This run uses the ASAP7 PDK with modified .lib files. The gates' delay, capacitance and power values were changed, so the results differ from those of the original ASAP7. The other PDK files (.lef, .gds, wire RC) are unchanged.

**src/rtl/pwm_compare_if.sv**
```systemverilog
// Duty configuration channel: valid/ready handshake carrying a requested duty.
// The master offers cfg_duty with cfg_valid; the slave signals room with cfg_ready.
interface pwm_compare_if #(
  parameter int WIDTH = 4
);
  logic             cfg_valid;
  logic             cfg_ready;
  logic [WIDTH:0]   cfg_duty;

  modport master (
    output cfg_valid,
    output cfg_duty,
    input  cfg_ready
  );

  modport slave (
    input  cfg_valid,
    input  cfg_duty,
    output cfg_ready
  );
endinterface

```
**src/rtl/pwm_compare.sv**
```systemverilog
// Compare-stage PWM generator fed by an upstream WIDTH-bit up counter.
// Produces a registered PWM from (cnt_in < active_duty), a one-cycle tick on
// each counter wrap, and double-buffers duty updates so a new duty only takes
// effect at a wrap while the generator is running.
//
//  state   | meaning
//  --------+-------------------------------------------------------------
//  ST_OFF  | output forced low; accepted duty is applied immediately
//  ST_RUN  | generating PWM; no duty update outstanding
//  ST_PEND | generating PWM; shadow duty waits for the next wrap
module pwm_compare #(
  parameter int WIDTH = 4
) (
  input  logic             clk,
  input  logic             reset,
  input  logic [WIDTH-1:0] cnt_in,
  input  logic             cnt_en,
  input  logic             run,
  pwm_compare_if.slave     cfg,
  output logic             pwm_out,
  output logic             period_tick,
  output logic [WIDTH:0]   active_duty
);

  typedef enum logic [1:0] {
    ST_OFF  = 2'd0,
    ST_RUN  = 2'd1,
    ST_PEND = 2'd2
  } state_t;

  localparam logic [WIDTH:0]   DUTY_FULL = {1'b1, {WIDTH{1'b0}}};
  localparam logic [WIDTH-1:0] CNT_LAST  = {WIDTH{1'b1}};

  state_t           state_q, state_d;
  logic [WIDTH:0]   active_q, active_d;
  logic [WIDTH:0]   shadow_q, shadow_d;
  logic             ready_q, ready_d;
  logic             pwm_q, pwm_d;
  logic             tick_q, tick_d;

  logic             wrap;
  logic             accept;
  logic             cmp_high;
  logic [WIDTH:0]   duty_clamped;

  // Handshake, wrap detection, duty clamp and the raw compare.
  always_comb begin
    wrap         = cnt_en && (cnt_in == CNT_LAST);
    accept       = cfg.cfg_valid && ready_q;
    cmp_high     = ({1'b0, cnt_in} < active_q);
    duty_clamped = (cfg.cfg_duty > DUTY_FULL) ? DUTY_FULL : cfg.cfg_duty;
  end

  // Next-state and next-output logic; run=0 always wins over a pending wrap.
  always_comb begin
    state_d  = state_q;
    active_d = active_q;
    shadow_d = shadow_q;
    ready_d  = ready_q;
    pwm_d    = 1'b0;
    tick_d   = 1'b0;

    case (state_q)
      ST_OFF: begin
        if (accept) begin
          active_d = duty_clamped;
        end
        if (run) begin
          state_d = ST_RUN;
        end
      end

      ST_RUN: begin
        tick_d = wrap;
        if (!run) begin
          state_d = ST_OFF;
          if (accept) begin
            active_d = duty_clamped;
          end
        end else begin
          pwm_d = cmp_high;
          if (accept) begin
            if (wrap) begin
              // Arrives exactly at the period boundary: no need to buffer.
              active_d = duty_clamped;
            end else begin
              shadow_d = duty_clamped;
              ready_d  = 1'b0;
              state_d  = ST_PEND;
            end
          end
        end
      end

      ST_PEND: begin
        tick_d = wrap;
        if (!run) begin
          active_d = shadow_q;
          ready_d  = 1'b1;
          state_d  = ST_OFF;
        end else begin
          pwm_d = cmp_high;
          if (wrap) begin
            active_d = shadow_q;
            ready_d  = 1'b1;
            state_d  = ST_RUN;
          end
        end
      end

      default: begin
        state_d = ST_OFF;
        ready_d = 1'b1;
      end
    endcase
  end

  // State and output registers with synchronous active-low reset.
  always_ff @(posedge clk) begin
    if (!reset) begin
      state_q  <= ST_OFF;
      active_q <= '0;
      shadow_q <= '0;
      ready_q  <= 1'b1;
      pwm_q    <= 1'b0;
      tick_q   <= 1'b0;
    end else begin
      state_q  <= state_d;
      active_q <= active_d;
      shadow_q <= shadow_d;
      ready_q  <= ready_d;
      pwm_q    <= pwm_d;
      tick_q   <= tick_d;
    end
  end

  assign cfg.cfg_ready = ready_q;
  assign pwm_out       = pwm_q;
  assign period_tick   = tick_q;
  assign active_duty   = active_q;

endmodule

```
**src/flat_wrapper.sv**
```systemverilog
// flat-port wrapper written by rule: the top's interface ports become plain ports
module pwm_compare_flat 
#(
  parameter int WIDTH = 4
)
  (clk, reset, cnt_in, cnt_en, run, pwm_out, period_tick, active_duty, cfg_cfg_valid, cfg_cfg_duty, cfg_cfg_ready);
  pwm_compare_if #(.WIDTH(WIDTH)) cfg_i ();
  input  logic clk;
  input  logic reset;
  input  logic [WIDTH-1:0] cnt_in;
  input  logic cnt_en;
  input  logic run;
  output logic pwm_out;
  output logic period_tick;
  output logic [WIDTH:0] active_duty;
  input wire logic [$bits(cfg_i.cfg_valid)-1:0] cfg_cfg_valid;
  input wire logic [$bits(cfg_i.cfg_duty)-1:0] cfg_cfg_duty;
  output wire logic [$bits(cfg_i.cfg_ready)-1:0] cfg_cfg_ready;
  assign cfg_i.cfg_valid = cfg_cfg_valid;
  assign cfg_i.cfg_duty = cfg_cfg_duty;
  assign cfg_cfg_ready = cfg_i.cfg_ready;
  pwm_compare #(.WIDTH(WIDTH)) u_core (.clk(clk), .reset(reset), .cnt_in(cnt_in), .cnt_en(cnt_en), .run(run), .cfg(cfg_i), .pwm_out(pwm_out), .period_tick(period_tick), .active_duty(active_duty));
endmodule
```
**config.mk**
```make
export PLATFORM = asap7
export DESIGN_NAME = pwm_compare_flat
export DESIGN_NICKNAME = d
export VERILOG_FILES = /design/src/rtl/pwm_compare_if.sv /design/src/rtl/pwm_compare.sv /design/src/flat_wrapper.sv
export SDC_FILE = /design/constraint.sdc
export NUM_CORES = 1
export LEC_CHECK = 0
export BC_NLDM_LIB_FILES = /design/modified/asap7sc7p5t_AO_RVT_FF_nldm_211120.lib /design/modified/asap7sc7p5t_INVBUF_RVT_FF_nldm_220122.lib /design/modified/asap7sc7p5t_OA_RVT_FF_nldm_211120.lib /design/modified/asap7sc7p5t_SIMPLE_RVT_FF_nldm_211120.lib /design/modified/asap7sc7p5t_SEQ_RVT_FF_nldm_220123.lib
export BUFFER_PORTS_ARGS = -buffer_cell BUFx2_ASAP7_75t_R
export CAP_MARGIN = 25
export CORE_ASPECT_RATIO = 1.2
export CORE_MARGIN = 0.5
export CORE_UTILIZATION = 41
export CORNER = BC
export DETAILED_ROUTE_END_ITERATION = 7
export PLACE_DENSITY = 0.67
export SLEW_MARGIN = 0
export SYNTH_ARGS = -nofsm -noshare
export SYNTH_HDL_FRONTEND = slang
export SYNTH_SLANG_ARGS = --single-unit
export TNS_END_PERCENT = 20
```
**constraint.sdc**
```tcl
# times in ps, capacitances in fF
create_clock -name clk -period 170 [get_ports clk]
set_input_delay 8.5 -clock clk [delete_from_list [all_inputs] [get_ports clk]]
set_output_delay 8.5 -clock clk [all_outputs]
set_load 1 [all_outputs]
```
**asap7_excerpts/config.mk**
```make
# Some lines of asap7/config.mk
# A value set with ?= is a default, which the design's own settings replace.
export DONT_USE_CELLS          = *x1p*_ASAP7* *xp*_ASAP7*
export DONT_USE_CELLS          += SDF* ICG*
export MIN_ROUTING_LAYER       ?= M2
export MIN_CLK_ROUTING_LAYER   ?= M4
export MAX_ROUTING_LAYER       ?= M7
```
**asap7_excerpts/tech.lef**
```lef
# Some lines of asap7/lef/asap7_tech_1x_201209.lef
LAYER M1
  TYPE ROUTING ;
  DIRECTION VERTICAL ;
  PITCH 0.036 ;
  WIDTH 0.018 ;
END M1
LAYER M2
  TYPE ROUTING ;
  DIRECTION HORIZONTAL ;
  WIDTH 0.018 ;
  PITCH 0.045 0.036 ;
END M2
LAYER M3
  TYPE ROUTING ;
  DIRECTION VERTICAL ;
  PITCH 0.036 ;
  WIDTH 0.018 ;
END M3
LAYER M4
  TYPE ROUTING ;
  DIRECTION HORIZONTAL ;
  PITCH 0.048 ;
  WIDTH 0.024 ;
END M4
LAYER M5
  TYPE ROUTING ;
  DIRECTION VERTICAL ;
  PITCH 0.048 ;
  WIDTH 0.024 ;
END M5
LAYER M6
  TYPE ROUTING ;
  DIRECTION HORIZONTAL ;
  PITCH 0.064 ;
  WIDTH 0.032 ;
END M6
LAYER M7
  TYPE ROUTING ;
  DIRECTION VERTICAL ;
  PITCH 0.064 ;
  WIDTH 0.032 ;
  TYPE ROUTING ;
  DIRECTION VERTICAL ;
END M7
# Some lines of asap7/lef/asap7sc7p5t_28_R_1x_220121a.lef
SITE asap7sc7p5t
  CLASS CORE ;
  SIZE 0.054 BY 0.270 ;
END asap7sc7p5t
```
**asap7_excerpts/setRC.tcl**
```tcl
# Some lines of asap7/setRC.tcl
# kohm/um and fF/um, for estimates until the routed wires are extracted.
set_layer_rc -layer M2 -resistance 4.62311E-02 -capacitance 1.84542E-01
set_layer_rc -layer M3 -resistance 3.63251E-02 -capacitance 1.53955E-01
set_layer_rc -layer M4 -resistance 2.03083E-02 -capacitance 1.89434E-01
set_layer_rc -layer M5 -resistance 1.93005E-02 -capacitance 1.71593E-01
set_layer_rc -layer M6 -resistance 1.18619E-02 -capacitance 1.76146E-01
set_layer_rc -layer M7 -resistance 1.25311E-02 -capacitance 1.47030E-01
set_wire_rc -signal -resistance 3.23151E-02 -capacitance 1.73323E-01
set_wire_rc -clock -resistance 5.13971E-02 -capacitance 1.44549E-01
```
**asap7_excerpts/modified/cells.lib**
```liberty
/* modified .lib: these are not the original PDK's values */
/* An excerpt, not the whole library; the values are the modified ones that the flow read. It holds,
   for a selection of cell families, the type with the most instances after synthesis of run 1. Some
   cells of the worst setup path after synthesis of run 1 are included. Some of that path's arcs
   have their delay table, with only the index points near the path's slews and loads. Further
   tables are examples, with their first few index points only. Units and nominal conditions, the
   same in each file, are given once. Everything else is left out. */
/* /design/modified/asap7sc7p5t_AO_RVT_FF_nldm_211120.lib (modified) */
library (asap7sc7p5t_AO_RVT_FF_nldm_211120) {
  delay_model : table_lookup;
  capacitive_load_unit (1,ff);
  leakage_power_unit : "1pW";
  time_unit : "1ps";
  voltage_unit : "1V";
  nom_voltage : 0.77;
  lu_table_template (delay_template_7x7_x1) {
    variable_1 : input_net_transition;
    variable_2 : total_output_net_capacitance;
  }
  cell (AO21x1_ASAP7_75t_R) {
    area : 0.08748;
    leakage_power () {
      value : 74.6337;
    }
    pin (Y) {
      direction : output;
      function : "(A1 * A2) + (B)";
      timing () {
        related_pin : "A1";
        timing_sense : positive_unate;
        timing_type : combinational;
        cell_rise (delay_template_7x7_x1) {
          index_1 ("5, 10, 20");
          index_2 ("0.72, 1.44, 2.88");
          values ( \
            "8.24469, 9.76565, 12.4899", \
            "8.83174, 10.3552, 13.0759", \
            "9.80371, 11.355, 14.1046" \
          );
        }
      }
    }
    pin (A1) {
      direction : input;
      capacitance : 0.73781;
      rise_capacitance : 0.73781;
      fall_capacitance : 0.7278;
    }
    pin (A2) {
      direction : input;
      capacitance : 0.754666;
      rise_capacitance : 0.754666;
      fall_capacitance : 0.754461;
    }
    pin (B) {
      direction : input;
      capacitance : 0.755011;
      rise_capacitance : 0.745913;
      fall_capacitance : 0.755011;
    }
  }
}
/* /design/modified/asap7sc7p5t_INVBUF_RVT_FF_nldm_220122.lib (modified) */
library (asap7sc7p5t_INVBUF_RVT_FF_nldm_211120) {
  lu_table_template (delay_template_7x7_x1) {
    variable_1 : input_net_transition;
    variable_2 : total_output_net_capacitance;
  }
  power_lut_template (power_template_7x7_x1) {
    variable_1 : input_transition_time;
    variable_2 : total_output_net_capacitance;
  }
  cell (BUFx2_ASAP7_75t_R) {
    area : 0.0729;
    leakage_power () {
      value : 111.333;
    }
    pin (Y) {
      direction : output;
      function : "A";
      timing () {
        related_pin : "A";
        timing_sense : positive_unate;
        timing_type : combinational;
        cell_fall (delay_template_7x7_x1) {
          index_1 ("5, 10");
          index_2 ("1.44, 2.88, 5.76");
          values ( \
            "12.0556, 14.045, 17.4789", \
            "13.5297, 15.5206, 18.9282" \
          );
        }
      }
    }
    pin (A) {
      direction : input;
      capacitance : 0.628976;
      rise_capacitance : 0.628976;
      fall_capacitance : 0.62861;
    }
  }
  cell (INVx1_ASAP7_75t_R) {
    area : 0.04374;
    leakage_power () {
      value : 26.093;
    }
    pin (Y) {
      direction : output;
      function : "!A";
      timing () {
        related_pin : "A";
        timing_sense : negative_unate;
        timing_type : combinational;
        cell_rise (delay_template_7x7_x1) {
          index_1 ("10, 20, 40");
          index_2 ("2.88, 5.76");
          values ( \
            "11.9588, 19.1784", \
            "15.2706, 22.494", \
            "20.3687, 29.0782" \
          );
        }
        cell_fall (delay_template_7x7_x1) {
          index_1 ("40, 80");
          index_2 ("2.88, 5.76");
          values ( \
            "17.7596, 25.8874", \
            "22.8199, 33.8456" \
          );
        }
      }
      internal_power () {
        related_pin : "A";
        rise_power (power_template_7x7_x1) {
          index_1 ("5, 10");
          index_2 ("0.72, 1.44, 2.88");
          values ( \
            "0.124891, 0.128626, 0.131691", \
            "0.120249, 0.122497, 0.124772" \
          );
        }
      }
    }
    pin (A) {
      direction : input;
      capacitance : 0.533298;
      rise_capacitance : 0.533269;
      fall_capacitance : 0.533298;
    }
  }
}
/* /design/modified/asap7sc7p5t_OA_RVT_FF_nldm_211120.lib (modified) */
library (asap7sc7p5t_OA_RVT_FF_nldm_211120) {
  lu_table_template (delay_template_7x7_x1) {
    variable_1 : input_net_transition;
    variable_2 : total_output_net_capacitance;
  }
  power_lut_template (power_template_7x7_x1) {
    variable_1 : input_transition_time;
    variable_2 : total_output_net_capacitance;
  }
  cell (OA211x2_ASAP7_75t_R) {
    area : 0.11664;
    pin (Y) {
      direction : output;
      function : "(A1 * B * C) + (A2 * B * C)";
      timing () {
        related_pin : "A2";
        timing_sense : positive_unate;
        timing_type : combinational;
        cell_rise (delay_template_7x7_x1) {
          index_1 ("20, 40");
          index_2 ("1.44, 2.88");
          values ( \
            "26.3871, 29.6547", \
            "31.1787, 34.5287" \
          );
        }
      }
    }
    pin (A1) {
      direction : input;
      capacitance : 0.595283;
      rise_capacitance : 0.590303;
      fall_capacitance : 0.595283;
    }
    pin (A2) {
      direction : input;
      capacitance : 0.627461;
      rise_capacitance : 0.627074;
      fall_capacitance : 0.627461;
    }
    pin (B) {
      direction : input;
      capacitance : 0.480719;
      rise_capacitance : 0.480719;
      fall_capacitance : 0.47332;
    }
    pin (C) {
      direction : input;
      capacitance : 0.491987;
      rise_capacitance : 0.491987;
      fall_capacitance : 0.483056;
    }
  }
  cell (OA21x2_ASAP7_75t_R) {
    area : 0.10206;
    leakage_power () {
      value : 93.5305;
    }
    pin (Y) {
      direction : output;
      function : "(A1 * B) + (A2 * B)";
      internal_power () {
        related_pin : "B";
        when : "(!A1 * A2)";
        rise_power (power_template_7x7_x1) {
          index_1 ("5, 10, 20");
          index_2 ("1.44, 2.88, 5.76");
          values ( \
            "0.13266, 0.138799, 0.14564", \
            "0.129055, 0.134787, 0.141992", \
            "0.126149, 0.130251, 0.132778" \
          );
        }
      }
    }
    pin (A1) {
      direction : input;
      capacitance : 0.680193;
      rise_capacitance : 0.671132;
      fall_capacitance : 0.680193;
    }
    pin (A2) {
      direction : input;
      capacitance : 0.713339;
      rise_capacitance : 0.713339;
      fall_capacitance : 0.713263;
    }
    pin (B) {
      direction : input;
      capacitance : 0.699953;
      rise_capacitance : 0.699953;
      fall_capacitance : 0.692177;
    }
  }
}
/* /design/modified/asap7sc7p5t_SIMPLE_RVT_FF_nldm_211120.lib (modified) */
library (asap7sc7p5t_SIMPLE_RVT_FF_nldm_250407) {
  lu_table_template (delay_template_7x7) {
    variable_1 : input_net_transition;
    variable_2 : total_output_net_capacitance;
  }
  cell (AND3x1_ASAP7_75t_R) {
    area : 0.08748;
    cell_leakage_power : 54.81;
    leakage_power () {
      value : 54.81;
    }
    pin (Y) {
      direction : output;
      function : "(A * B * C)";
      timing () {
        related_pin : "A";
        timing_sense : positive_unate;
        timing_type : combinational;
        cell_rise (delay_template_7x7) {
          index_1 ("5, 10, 20");
          index_2 ("0.72, 1.44, 2.88");
          values ( \
            "10.5827, 12.3027, 15.2396", \
            "11.4264, 13.1368, 16.0692", \
            "13.0988, 14.8181, 17.7597" \
          );
        }
      }
    }
    pin (A) {
      direction : input;
      capacitance : 0.509591;
      rise_capacitance : 0.508889;
      fall_capacitance : 0.509591;
    }
    pin (B) {
      direction : input;
      capacitance : 0.477709;
      rise_capacitance : 0.477709;
      fall_capacitance : 0.468995;
    }
    pin (C) {
      direction : input;
      capacitance : 0.503425;
      rise_capacitance : 0.503425;
      fall_capacitance : 0.494113;
    }
  }
  cell (MAJx2_ASAP7_75t_R) {
    area : 0.13122;
    cell_leakage_power : 104.583;
    leakage_power () {
      value : 104.583;
    }
    pin (Y) {
      direction : output;
      function : "(A * B) + (A * C) + (B * C)";
      timing () {
        related_pin : "A";
        timing_sense : positive_unate;
        timing_type : combinational;
        cell_rise (delay_template_7x7) {
          index_1 ("5, 10");
          index_2 ("1.44, 2.88");
          values ( \
            "17.918, 20.6902", \
            "19.4753, 22.2432" \
          );
        }
      }
    }
    pin (A) {
      direction : input;
      capacitance : 0.561076;
      rise_capacitance : 0.561076;
      fall_capacitance : 0.560816;
    }
    pin (B) {
      direction : input;
      capacitance : 1.06309;
      rise_capacitance : 1.0537;
      fall_capacitance : 1.06309;
    }
    pin (C) {
      direction : input;
      capacitance : 0.915501;
      rise_capacitance : 0.913334;
      fall_capacitance : 0.915501;
    }
  }
  cell (NAND2x1_ASAP7_75t_R) {
    area : 0.08748;
    cell_leakage_power : 102.962;
    leakage_power () {
      value : 102.962;
    }
    pin (Y) {
      direction : output;
      function : "(!A) + (!B)";
      timing () {
        related_pin : "A";
        timing_sense : negative_unate;
        timing_type : combinational;
        cell_rise (delay_template_7x7) {
          index_1 ("5, 10");
          index_2 ("0.72, 1.44");
          values ( \
            "8.60798, 10.8305", \
            "10.4273, 12.6631" \
          );
        }
      }
    }
    pin (A) {
      direction : input;
      capacitance : 1.03582;
      rise_capacitance : 1.03582;
      fall_capacitance : 1.0035;
    }
    pin (B) {
      direction : input;
      capacitance : 1.03733;
      rise_capacitance : 1.03578;
      fall_capacitance : 1.03733;
    }
  }
  cell (NOR2x1_ASAP7_75t_R) {
    area : 0.08748;
    cell_leakage_power : 43.5793;
    leakage_power () {
      value : 43.5793;
    }
    pin (Y) {
      direction : output;
      function : "(!A * !B)";
      timing () {
        related_pin : "A";
        timing_sense : negative_unate;
        timing_type : combinational;
        cell_rise (delay_template_7x7) {
          index_1 ("5, 10");
          index_2 ("0.72, 1.44, 2.88");
          values ( \
            "4.53052, 5.7919, 8.25898", \
            "5.3443, 6.64594, 9.12536" \
          );
        }
      }
    }
    pin (A) {
      direction : input;
      capacitance : 1.24196;
      rise_capacitance : 1.20013;
      fall_capacitance : 1.24196;
    }
    pin (B) {
      direction : input;
      capacitance : 1.25878;
      rise_capacitance : 1.25878;
      fall_capacitance : 1.25654;
    }
  }
  cell (OR3x1_ASAP7_75t_R) {
    area : 0.08748;
    cell_leakage_power : 82.2716;
    leakage_power () {
      value : 82.2716;
    }
    pin (Y) {
      direction : output;
      function : "(A) + (B) + (C)";
    }
    pin (A) {
      direction : input;
      capacitance : 0.568715;
      rise_capacitance : 0.568715;
      fall_capacitance : 0.567646;
    }
    pin (B) {
      direction : input;
      capacitance : 0.533473;
      rise_capacitance : 0.52327;
      fall_capacitance : 0.533473;
    }
    pin (C) {
      direction : input;
      capacitance : 0.562253;
      rise_capacitance : 0.550852;
      fall_capacitance : 0.562253;
    }
  }
  cell (OR4x1_ASAP7_75t_R) {
    area : 0.10206;
    pin (Y) {
      direction : output;
      function : "(A) + (B) + (C) + (D)";
      timing () {
        related_pin : "A";
        timing_sense : positive_unate;
        timing_type : combinational;
        cell_fall (delay_template_7x7) {
          index_1 ("20, 40");
          index_2 ("0.72, 1.44");
          values ( \
            "17.3086, 19.2566", \
            "20.6252, 22.642" \
          );
        }
      }
    }
    pin (A) {
      direction : input;
      capacitance : 0.571529;
      rise_capacitance : 0.571529;
      fall_capacitance : 0.570181;
    }
    pin (B) {
      direction : input;
      capacitance : 0.533871;
      rise_capacitance : 0.523865;
      fall_capacitance : 0.533871;
    }
    pin (C) {
      direction : input;
      capacitance : 0.532731;
      rise_capacitance : 0.521709;
      fall_capacitance : 0.532731;
    }
    pin (D) {
      direction : input;
      capacitance : 0.548485;
      rise_capacitance : 0.536503;
      fall_capacitance : 0.548485;
    }
  }
  cell (XOR2x2_ASAP7_75t_R) {
    area : 0.16038;
    cell_leakage_power : 164.029;
    leakage_power () {
      value : 164.029;
    }
    pin (Y) {
      direction : output;
      function : "(A * !B) + (!A * B)";
      timing () {
        related_pin : "A";
        timing_sense : non_unate;
        timing_type : combinational;
        cell_rise (delay_template_7x7) {
          index_1 ("5, 10, 20");
          index_2 ("1.44, 2.88, 5.76");
          values ( \
            "26.9915, 30.0124, 35.1547", \
            "28.7061, 31.7317, 36.873", \
            "31.6879, 34.7161, 39.8606" \
          );
        }
      }
    }
    pin (A) {
      direction : input;
      capacitance : 0.816577;
      rise_capacitance : 0.75335;
      fall_capacitance : 0.816577;
    }
    pin (B) {
      direction : input;
      capacitance : 0.887027;
      rise_capacitance : 0.887027;
      fall_capacitance : 0.881664;
    }
  }
}
/* /design/modified/asap7sc7p5t_SEQ_RVT_FF_nldm_220123.lib (modified) */
library (asap7sc7p5t_SEQ_RVT_FF_nldm_220123) {
  lu_table_template (delay_template_7x7) {
    variable_1 : input_net_transition;
    variable_2 : total_output_net_capacitance;
  }
  power_lut_template (passive_power_template_7x1) {
    variable_1 : input_transition_time;
  }
  cell (DFFHQNx1_ASAP7_75t_R) {
    area : 0.2916;
    leakage_power () {
      value : 238.103;
    }
    pin (QN) {
      direction : output;
      function : "IQN";
      timing () {
        related_pin : "CLK";
        timing_sense : non_unate;
        timing_type : rising_edge;
        cell_rise (delay_template_7x7) {
          index_1 ("5, 10, 20");
          index_2 ("1.44, 2.88, 5.76");
          values ( \
            "42.6491, 48.9128, 59.3969", \
            "44.4122, 50.683, 61.1907", \
            "47.4087, 53.6713, 64.1571" \
          );
        }
      }
    }
    pin (CLK) {
      direction : input;
      capacitance : 0.438488;
      rise_capacitance : 0.434657;
      fall_capacitance : 0.438488;
      internal_power () {
        when : "(!D * !QN)";
        fall_power (passive_power_template_7x1) {
          index_1 ("5, 10, 20");
          values ( \
            "0.576651, 0.571996, 0.567854" \
          );
        }
      }
    }
    pin (D) {
      direction : input;
      capacitance : 0.521934;
      rise_capacitance : 0.521934;
      fall_capacitance : 0.520175;
    }
    ff (IQN,IQNN) {
      clocked_on : "CLK";
      next_state : "!D";
    }
  }
}
```
# results with the modified .lib
Yosys cells after proc, flatten, opt, wreduce, memory -nomap -nowiden
Cells that the tools add are included.
{"block": "word_totals", "reg_bits": 15, "input_bits": 14, "output_inout_bits": 8, "word_cells": 53}
{"block": "classes", "magnitude_cmp": 2, "n_eq_ne": 11, "muxes": 21, "bitwise": 2, "reduce_logical": 11}
{"op": "$mux W5", "n": 7}
{"op": "$pmux W5 S3", "n": 1}
{"op": "$mux W2", "n": 6}
{"op": "$reduce_and A4 Y1", "n": 3}
{"op": "$ne A3 B2 Y1 const B", "n": 3}
{"op": "$ne A2 B2 Y1 const B", "n": 3}
{"op": "$pmux W2 S3", "n": 1}
{"op": "$gt A5 B5 Y1 const B", "n": 1}
{"op": "$lt A4 B5 Y1", "n": 1}
{"op": "$mux W1", "n": 5}
{"op": "$reduce_and A5 Y1", "n": 1}
{"op": "$eq A4 B4 Y1 const B", "n": 1}
{"op": "$ne A3 B3 Y1 const B", "n": 1}
{"op": "$pmux W1 S3", "n": 1}
{"op": "$reduce_and A3 Y1", "n": 1}
{"op": "$reduce_bool A3 Y1", "n": 1}
{"op": "$eq A2 B1 Y1 const B", "n": 1}
{"op": "$eq A2 B2 Y1 const B", "n": 1}
{"op": "$logic_and A1 B1 Y1", "n": 2}
{"op": "$logic_not A2 Y1", "n": 1}
{"op": "$ne A2 B1 Y1 const B", "n": 1}
{"op": "$not A1 Y1", "n": 2}
{"op": "$reduce_and A2 Y1", "n": 1}
{"op": "$reduce_or A2 Y1", "n": 1}

Longest topological paths before layout
Gate-level depths: netlist of run 1.
{"block": "logic_depth", "word_depth": 6, "ltp_mapped": 6, "ltp_nobuf": 5}

Worst setup path before layout of run 1
OpenSTA, ideal clock, no wires.
{"block": "synth_path", "path_kind": "flip-flop to flip-flop", "from": "register u_core.state_q[1]", "to": "register u_core.shadow_q[0]", "setup_ps": 17.6, "arrival_ps": 151.9, "required_ps": 152.4, "setup_slack_ps": 0.6, "stages_incl_launch_ff": 6, "n_path_buf": 1, "synth_period_minus_slack_ps": 169.4, "path_cell_list": "DFFHQNx1 > INVx1 > OR4x1 > BUFx2 > INVx1 > OA211x2"}
{"block": "synth_between", "elab_chain_cells": 2}
{"element": "start: declaration", "line_no": "pwm_compare.sv:34", "text": "state_t state_q, state_d;"}
{"element": "start signal: assignment", "line_no": "pwm_compare.sv:128", "text": "state_q <= state_d;"}
{"element": "$eq A2 B1 Y1", "line_no": "pwm_compare.sv:63", "text": "case (state_q)"}
{"element": "$reduce_and A4 Y1 (no source line)"}
{"element": "end signal: assignment", "line_no": "pwm_compare.sv:130", "text": "shadow_q <= shadow_d;"}
{"element": "end: declaration", "line_no": "pwm_compare.sv:36", "text": "logic [WIDTH:0] shadow_q, shadow_d;"}
Every way passes these cells.
A chain may end at the register's enable or synchronous reset.

Final worst setup path of run 1
{"block": "layout_path", "from": "register u_core.ready_q, in the netlist u_core.cfg.cfg_ready", "to": "register u_core.active_q[0], in the netlist u_core.active_duty[0]"}
{"block": "layout_between", "elab_chain_cells": 4, "elab_cells_between_ends": 6, "cone_classes": "1 x eq/ne; 3 x mux; 2 x reduce/logical"}
{"element": "start: declaration", "line_no": "pwm_compare.sv:37", "text": "logic ready_q, ready_d;"}
{"element": "start signal: assignment", "line_no": "pwm_compare.sv:131", "text": "ready_q <= ready_d;"}
{"element": "$logic_and A1 B1 Y1 *", "line_no": "pwm_compare.sv:49", "text": "accept = cfg.cfg_valid && ready_q;"}
{"element": "$mux W5 (2 in a row)"}
{"element": "$pmux W5 S3"}
{"element": "end signal: assignment", "line_no": "pwm_compare.sv:129", "text": "active_q <= active_d;"}
{"element": "end: declaration", "line_no": "pwm_compare.sv:35", "text": "logic [WIDTH:0] active_q, active_d;"}
Mark *: on every way between the ends. The rest lies on a longest branch, timed or not.

Cells and area after synthesis of run 1, for the excerpt's cell types
{"cell": "INVx1", "n": 20, "area_um2": 0.875}
{"cell": "DFFHQNx1", "n": 15, "area_um2": 4.374}
{"cell": "OA21x2", "n": 13, "area_um2": 1.327}
{"cell": "OA211x2", "n": 12, "area_um2": 1.400}
{"cell": "AND3x1", "n": 10, "area_um2": 0.875}
{"cell": "AO21x1", "n": 6, "area_um2": 0.525}
{"cell": "NOR2x1", "n": 5, "area_um2": 0.437}
{"cell": "NAND2x1", "n": 4, "area_um2": 0.350}
{"cell": "MAJx2", "n": 3, "area_um2": 0.394}
{"cell": "BUFx2", "n": 3, "area_um2": 0.219}
{"cell": "OR3x1", "n": 2, "area_um2": 0.175}
{"cell": "XOR2x2", "n": 1, "area_um2": 0.160}
{"cell": "OR4x1", "n": 1, "area_um2": 0.102}
{"cell": "other types (7)", "n": 8, "area_um2": 1.079}
{"cell": "all cells", "n": 103, "area_um2": 12.291}

Cell delays on the worst setup path before layout of run 1
OpenSTA, ideal clock, no wires.
{"block": "synth_path_start", "path_kind": "flip-flop to flip-flop", "launch_clock_arrival_ps": 0.0}
{"cell": "DFFHQNx1", "pins": "CLK -> QN", "edge_in_out": "rise -> rise", "input_transition_ps": 0.0, "fanout": 8, "output_load_fF": 4.86, "cell_delay_ps": 54.3, "t_out_ps": 54.3}
{"cell": "INVx1", "pins": "A -> Y", "edge_in_out": "rise -> fall", "input_transition_ps": 42.5, "fanout": 9, "output_load_fF": 4.58, "cell_delay_ps": 23.0, "t_out_ps": 77.3}
{"cell": "OR4x1", "pins": "A -> Y", "edge_in_out": "fall -> fall", "input_transition_ps": 29.3, "fanout": 1, "output_load_fF": 0.63, "cell_delay_ps": 18.6, "t_out_ps": 95.9}
{"cell": "BUFx2", "pins": "A -> Y", "edge_in_out": "fall -> fall", "input_transition_ps": 6.6, "fanout": 7, "output_load_fF": 5.22, "cell_delay_ps": 17.3, "t_out_ps": 113.2}
{"cell": "INVx1", "pins": "A -> Y", "edge_in_out": "fall -> rise", "input_transition_ps": 14.4, "fanout": 5, "output_load_fF": 3.18, "cell_delay_ps": 14.2, "t_out_ps": 127.4}
{"cell": "OA211x2", "pins": "A2 -> Y", "edge_in_out": "rise -> rise", "input_transition_ps": 20.7, "fanout": 1, "output_load_fF": 0.52, "cell_delay_ps": 24.5, "t_out_ps": 151.9}
{"block": "synth_capture", "arrival_ps": 151.9, "required_ps": 152.4, "setup_slack_ps": 0.6}

# results with the modified .lib
==> reports/metrics.cfg, run 1 <==
[global_route]
grt_pass1_vias = 897
grt_max_degree = 16
grt_pass1_wl_um = 371
grtUsageTotal_pct = 6.93
overflow = 0

[job]
max-cap-violations = 0

[floorplanning]
die_w_um = 6.00
core_um2 = 29.2
io_pins = 22
die-area_um2 = 42.0
rows = 22
start_util_pct = 42.1
fp.dieH_um = 7.00

[route]
ant_nets = 0
drtPass1Iterations = 2
wl_per_cell_um = 1.14
post-route-drc-count = 0
dr.first_iter.drc_count = 15
routed_wl_um = 206
vias = 945
vias_per_cell = 5.25

[setup_path]
crit_fanout = 5
critical_path.top_delay_family = compound AO/OA/AOI/OAI gates
crit_end = u_core.active_duty[0]
endpoint_kind = flop
startpoint = u_core.cfg.cfg_ready
cp-start-kind = flop
r2r_start = u_core.cfg.cfg_ready
slowest_delay_ps = 54
cp.arrival_ps = 192
setup.worst_path.class = reg -> reg
cp.depth = 5
slowest_stage = DFFHQNx1
crit_required_ps = 196
critPathBufInv = 1
cp_cell_sequence = INVx5 -> OA211x2 -> OA211x2 -> OA21x2 -> OA21x2
timing.rr.end = u_core.active_duty[0]
reg2reg_depth = 5
ff2ff_setup_slack_ps = 4

[sta]
skew_ps = 1.32
tns_ps = 0
timing_worst_slew_pin_value_ps = 36.2
rsz0062_at_grt = no
setup_viol = 0
maxSlewHeadroom_pct = 88.7
hold_viol = 0
max_freq_mhz = 6020
worst_slack_ps = 3.87
post-route-period-util_pct = 97.7
min_period_ps = 166
drv_slew = 0

[placement]
detailed_place_hpwl_um = 161
gp_congestion = 0.474
pre_cts_ws_ps = 1.71
portBuffers = 21

[logic_synthesis]
yosys.cell_types.count = 20
synthMostInstantiatedCell = INVx1
avgSynthCellArea_um2 = 0.119
synth_commonest_cells = INVx1 (20), DFFHQNx1 (15), OA21x2 (13), OA211x2 (12), AND3x1 (10)
yosysTopAreaCell = DFFHQNx1
synthArstFlopShare_pct = 0
syn_nets = 117
synth.top_cell.area_share_pct = 35.6
seq_area_frac_synth_pct = 35.6
syn_area_um2 = 12.3
ys.flop_type = DFFHQNx1
synth_cells = 103
synthTopCellsByArea = DFFHQNx1 (36%), OA211x2 (11%), OA21x2 (11%)
yosys_warnings = 1
ys_seq_elements = 15

[clock_tree]
clk-insertion-delay-late_ps = 27
cts_tree = done
root_buffer = BUFx2
cts_buffer_depth = 2
clk_pin_slew_ps = 16
ctsResizeCount = 0
htreeDepth = 1
cts_sinks = 15
numCtsBuffers = 3

[cells_and_area]
num_antenna_cells = 0
fillers = 193
regArea_um2 = 4.37
multi_input_area_um2 = 6.72
area_growth_pct = 30.8
layout-drive-gt1-share_pct = 50.0
layout.nets = 151

[run_status]
status = finished clean

[power_and_ir_drop]
ir_worst_vdd_v = 0.00625
leakagePower_nw = 11.6
p_per_area_nw_per_um2 = 14100

[hold_path]
hold_class = in -> reg

==> worst reg2reg max path, stage delays in order (launching register included) <==
cell      delay (ps)
DFFHQNx1          54
INVx5              6
OA211x2           37
OA211x2           29
OA21x2            20
OA21x2            18
==> how the worst min path moves through the flow <==
stage | startpoint | endpoint | slack (ps) | cells after the start
finish | cfg_cfg_duty[4] | u_core.shadow_q[4] | 2 | 2
global route | cfg_cfg_duty[4] | u_core.shadow_q[4] | 0.4 | 2
CTS | cfg_cfg_duty[4] | u_core.shadow_q[4] | 2 | 2
detailed placement | run | u_core.state_q[0] | 20 | 2
global placement | run | u_core.state_q[0] | 20 | 2
floorplan | run | u_core.state_q[0] | 4 | 1
==> flip-flops by register name, indices dropped and copies added (netlist names) <==
register and cells:
u_core.state_q 2, u_core.pwm_out 1, u_core.period_tick 1, u_core.shadow_q 5, u_core.active_duty 5, u_core.cfg.cfg_ready 1
==> kinds of logic (layout without fill, tap and decap cells) <==
logic type | count (synthesis) | count (layout) | synth area share, %
buffers and inverters | 24 | 57 | 9.73
and+or+nand+nor | 26 | 26 | 20.5
AOI/OAI and AO/OA | 34 | 34 | 29.7
adders and majority gates | 3 | 3 | 3.20
xor gates and xnor gates | 1 | 1 | 1.30
DFF | 15 | 15 | 35.6
==> power by group <==
| part | internal, mW | total [mW] | switching (mW) |
|---|---|---|---|
| Combinational | 0.0248 | 0.0527 | 0.0278 |
| Clock | 0.0200 | 0.0588 | 0.0388 |
| Sequential | 0.111 | 0.115 | 0.00423 |
==> timing repair <==
item / in CTS / in global routing
endpoints found under the hold margin: 3 / 0
hold buffers: 6 / 0
setup buffers: 0 / 0
==> placed cells by master, fill, tap and decap left out, types with 2 or more instances in the layout <==
cell type / instances
BUFx2: 30
OR3x1: 2
DFFHQNx1: 15
OA21x2: 13
AND4x1: 2
MAJx2: 3
INVx1: 21
BUFx3: 4
NOR2x1: 5
AND3x1: 10
AO21x1: 6
NAND2x1: 4
OA211x2: 12
==> layer usage <==
layer | track usage (%) | up-vias | wire (um)
M1 | - | 422 | -
M2 | 15.1 | 473 | 83
M3 | 13.7 | 40 | 100
M4 | 2.38 | 10 | 17
M5 | 2.65 | 0 | 5
M6 | 0 | 0 | 0
M7 | 0 | - | 0
==> area by class of cell <==
cell class / count / share of cell area [%]
clock buffer: 3 / 1.36
clock inverter: 1 / 0.272
inverter: 21 / 6.07
multi-input combinational: 64 / 41.8
sequential: 15 / 27.2
tap: 44 / 7.98
timing repair buffer: 32 / 15.3
==> stage by stage <==
stage                     power (mW)  utilization (%)  cells  cell area, um^2  hold slack [ps]
final                          0.227             55.1    180             16.1             2.34
after global routing           0.237             55.1    180             16.1            0.399
after CTS                      0.229             55.1    180             16.1             1.98
after detailed placement       0.169             52.7    170             15.4             20.4
after global placement         0.169             52.7    170             15.4             20.3
after floorplan                0.153                -    103             12.3             3.56
(Power assumes the default switching activity.)
==> run 2, diff against run 1 <==
--- a/config.mk
+++ b/config.mk
@@ -10,10 +10,9 @@
 export CAP_MARGIN = 25
 export CORE_ASPECT_RATIO = 1.2
 export CORE_MARGIN = 0.5
-export CORE_UTILIZATION = 41
+export CORE_UTILIZATION = 37
 export CORNER = BC
 export DETAILED_ROUTE_END_ITERATION = 7
-export PLACE_DENSITY = 0.67
 export SLEW_MARGIN = 0
 export SYNTH_ARGS = -nofsm -noshare
 export SYNTH_HDL_FRONTEND = slang
# results with the modified .lib
==> run 2 against run 1 <==
Compared with the run above:
- cell area rose by 0.36%
- first-iteration DRC count rose by 27%
- hold slack got worse by 0.21 ps
- critical path depth stayed put
- via count grew 6.2%
- utilization fell by 5.0 points
- global-route usage decreased by 0.36 points
- clock skew grew 0.24 ps
- clock-buffer cell count did not move
- total power rose by 0.34%
- critical path type unchanged
==> reports/metrics.cfg, run 2 (synthesized netlist as in run 1, its figures left out) <==
[cells_and_area]
mostFrequentLayoutCell = BUFx2
area_growth_pct = 31.3
final_cell_mix = BUFx2 (30), INVx1 (21), DFFHQNx1 (15)
layout.nets = 151  ; unchanged
num_antenna_cells = 0  ; unchanged
layout-drive-gt1-share_pct = 50.0  ; unchanged
finalInstanceArea_um2 = 16.1  ; +0.36%
final_cells = 182  ; +1.1%

[route]
dr_wl_m4_um = 19  ; +12%
wl_m2_um = 82  ; -1.2%
dr.first_iter.drc_count = 19  ; +4
post-route-drc-count = 0  ; unchanged
wl_per_cell_um = 1.21  ; +6.1%
routed_wl_um = 221  ; +7.3%
ant_nets = 0  ; unchanged
m3WireLength_um = 111  ; +11%
vias = 1004  ; +6.2%
vias_per_cell = 5.52  ; +5.1%
drtPass1Iterations = 2  ; unchanged

[setup_path]
crit_fanout = 5  ; unchanged
crit_required_ps = 196  ; about the same
cp-start-kind = flop
r2r_start = u_core.cfg.cfg_ready
timing.rr.end = u_core.active_duty[0]
reg2reg_depth = 5  ; unchanged
setup.worst_path.class = reg -> reg
cp.arrival_ps = 193  ; about the same
ff2ff_setup_slack_ps = 3  ; about the same
endpoint_kind = flop

[hold_path]
hp-start = cfg_cfg_duty[4]
hold_end = u_core.shadow_q[4]
whs_path_depth = 2  ; unchanged
hold_class = in -> reg

[sta]
post-route-period-util_pct = 98.3  ; +0.61 points
skew_ps = 1.56  ; +0.238 ps
min_period_ps = 167  ; +1.03 ps
drv_slew = 0  ; unchanged
hold_viol = 0  ; unchanged
worst_slack_ps = 2.84  ; -1.03 ps
setup_viol = 0  ; unchanged
tns_ps = 0  ; unchanged
maxSlewHeadroom_pct = 88.8  ; +0.12 points
max_freq_mhz = 5980  ; -0.62%
timing_worst_slew_pin_value_ps = 35.8  ; -0.394 ps
rsz0062_at_grt = no

[global_route]
grt_max_degree = 16  ; unchanged
grt_pass1_wl_um = 364  ; -1.9%
overflow = 0  ; unchanged
grt_pass1_vias = 930  ; +3.7%
grtUsageTotal_pct = 6.57  ; -0.36 points

[floorplanning]
fp.dieH_um = 7.31  ; +4.5%
die_w_um = 6.26  ; +4.4%
die-area_um2 = 45.8  ; +9.1%
core_um2 = 32.2  ; +10%
io_pins = 22  ; unchanged
rows = 23  ; +4.5%
start_util_pct = 38.2  ; -3.9 points

[placement]
placed_area_um2 = 15.4  ; +0.38%
portBuffers = 21  ; unchanged
pre_cts_ws_ps = 1.63  ; -0.0785 ps
place_inst = 172  ; +1.2%
detailed_place_hpwl_um = 170  ; +5.5%
gp_congestion = 0.474  ; about the same

[clock_tree]
cts_tree = done
numCtsBuffers = 3  ; unchanged
clk-insertion-delay-late_ps = 28  ; about the same
cts_sinks = 15  ; unchanged
cts_buffer_depth = 2  ; unchanged
root_buffer = BUFx2
htreeDepth = 1  ; unchanged
ctsResizeCount = 0  ; unchanged
clk_pin_slew_ps = 16  ; about the same

[run_status]
status = finished clean

[power_and_ir_drop]
leakagePower_nw = 11.6  ; unchanged
p_total_mw = 0.227  ; +0.34%
ir_worst_vdd_v = 0.00662  ; +6.0%
p_per_area_nw_per_um2 = 14100  ; about the same

[job]
max-cap-violations = 0  ; unchanged

run 2: cell counts in the layout (fill, tap and decap cells not counted):
No cell type changed its count.
run 2: worst max-delay path by stage:
stage	start	endpoint	slack, ps	cells after the start
after floorplan	u_core.state_q[1]	u_core.shadow_q[0]	0.6	5
after global placement	u_core.cfg.cfg_ready	u_core.active_duty[0]	3	5
after detailed placement	u_core.cfg.cfg_ready	u_core.active_duty[0]	2	5
after CTS	u_core.cfg.cfg_ready	u_core.active_duty[0]	3	5
after global routing	u_core.cfg.cfg_ready	u_core.active_duty[0]	1	5
final	u_core.cfg.cfg_ready	u_core.active_duty[0]	3	5
run 2: worst max-delay path, stage by stage, from the launching register on:
cell,delay [ps]
DFFHQNx1,55
INVx5,6
OA211x2,37
OA211x2,29
OA21x2,20
OA21x2,18
run 2: layout make-up:
type,count,area [um^2]
multi-input cells,64,6.72
inverters,21,0.977
clock inverters,1,0.0437
fillers,173,16.1
well taps,46,1.34
flip-flops and latches,15,4.37
clock buffers,3,0.219
repair buffers,32,2.46
run 2: power breakdown:
| part | internal, mW | switching, mW | total (mW) |
|---|---|---|---|
| registers | 0.111 | 0.00429 | 0.115 |
| clock network | 0.0200 | 0.0393 | 0.0592 |
| logic | 0.0248 | 0.0281 | 0.0529 |
| total | 0.156 | 0.0716 | 0.227 |
run 2: what timing repair did:
action / in CTS / in global routing
hold buffers: 6 / 0
hold endpoints to repair: 3 / 0
setup buffers: 0 / 0
run 2: per-stage QoR:
stage	utilization [%]	hold slack, ps
after global routing	50.1	1.72
final	50.1	2.13
after CTS	50.1	1.76
after detailed placement	48.0	21.1
after global placement	48.0	20.8
after floorplan	-	3.56
run 2: per-layer routing:
layer	global-route usage [%]	part of all wire (%)
M5	3.42	3.6
M6	0	0
M2	13.5	37
M7	0	0
M3	13.5	50
M4	1.49	8.6
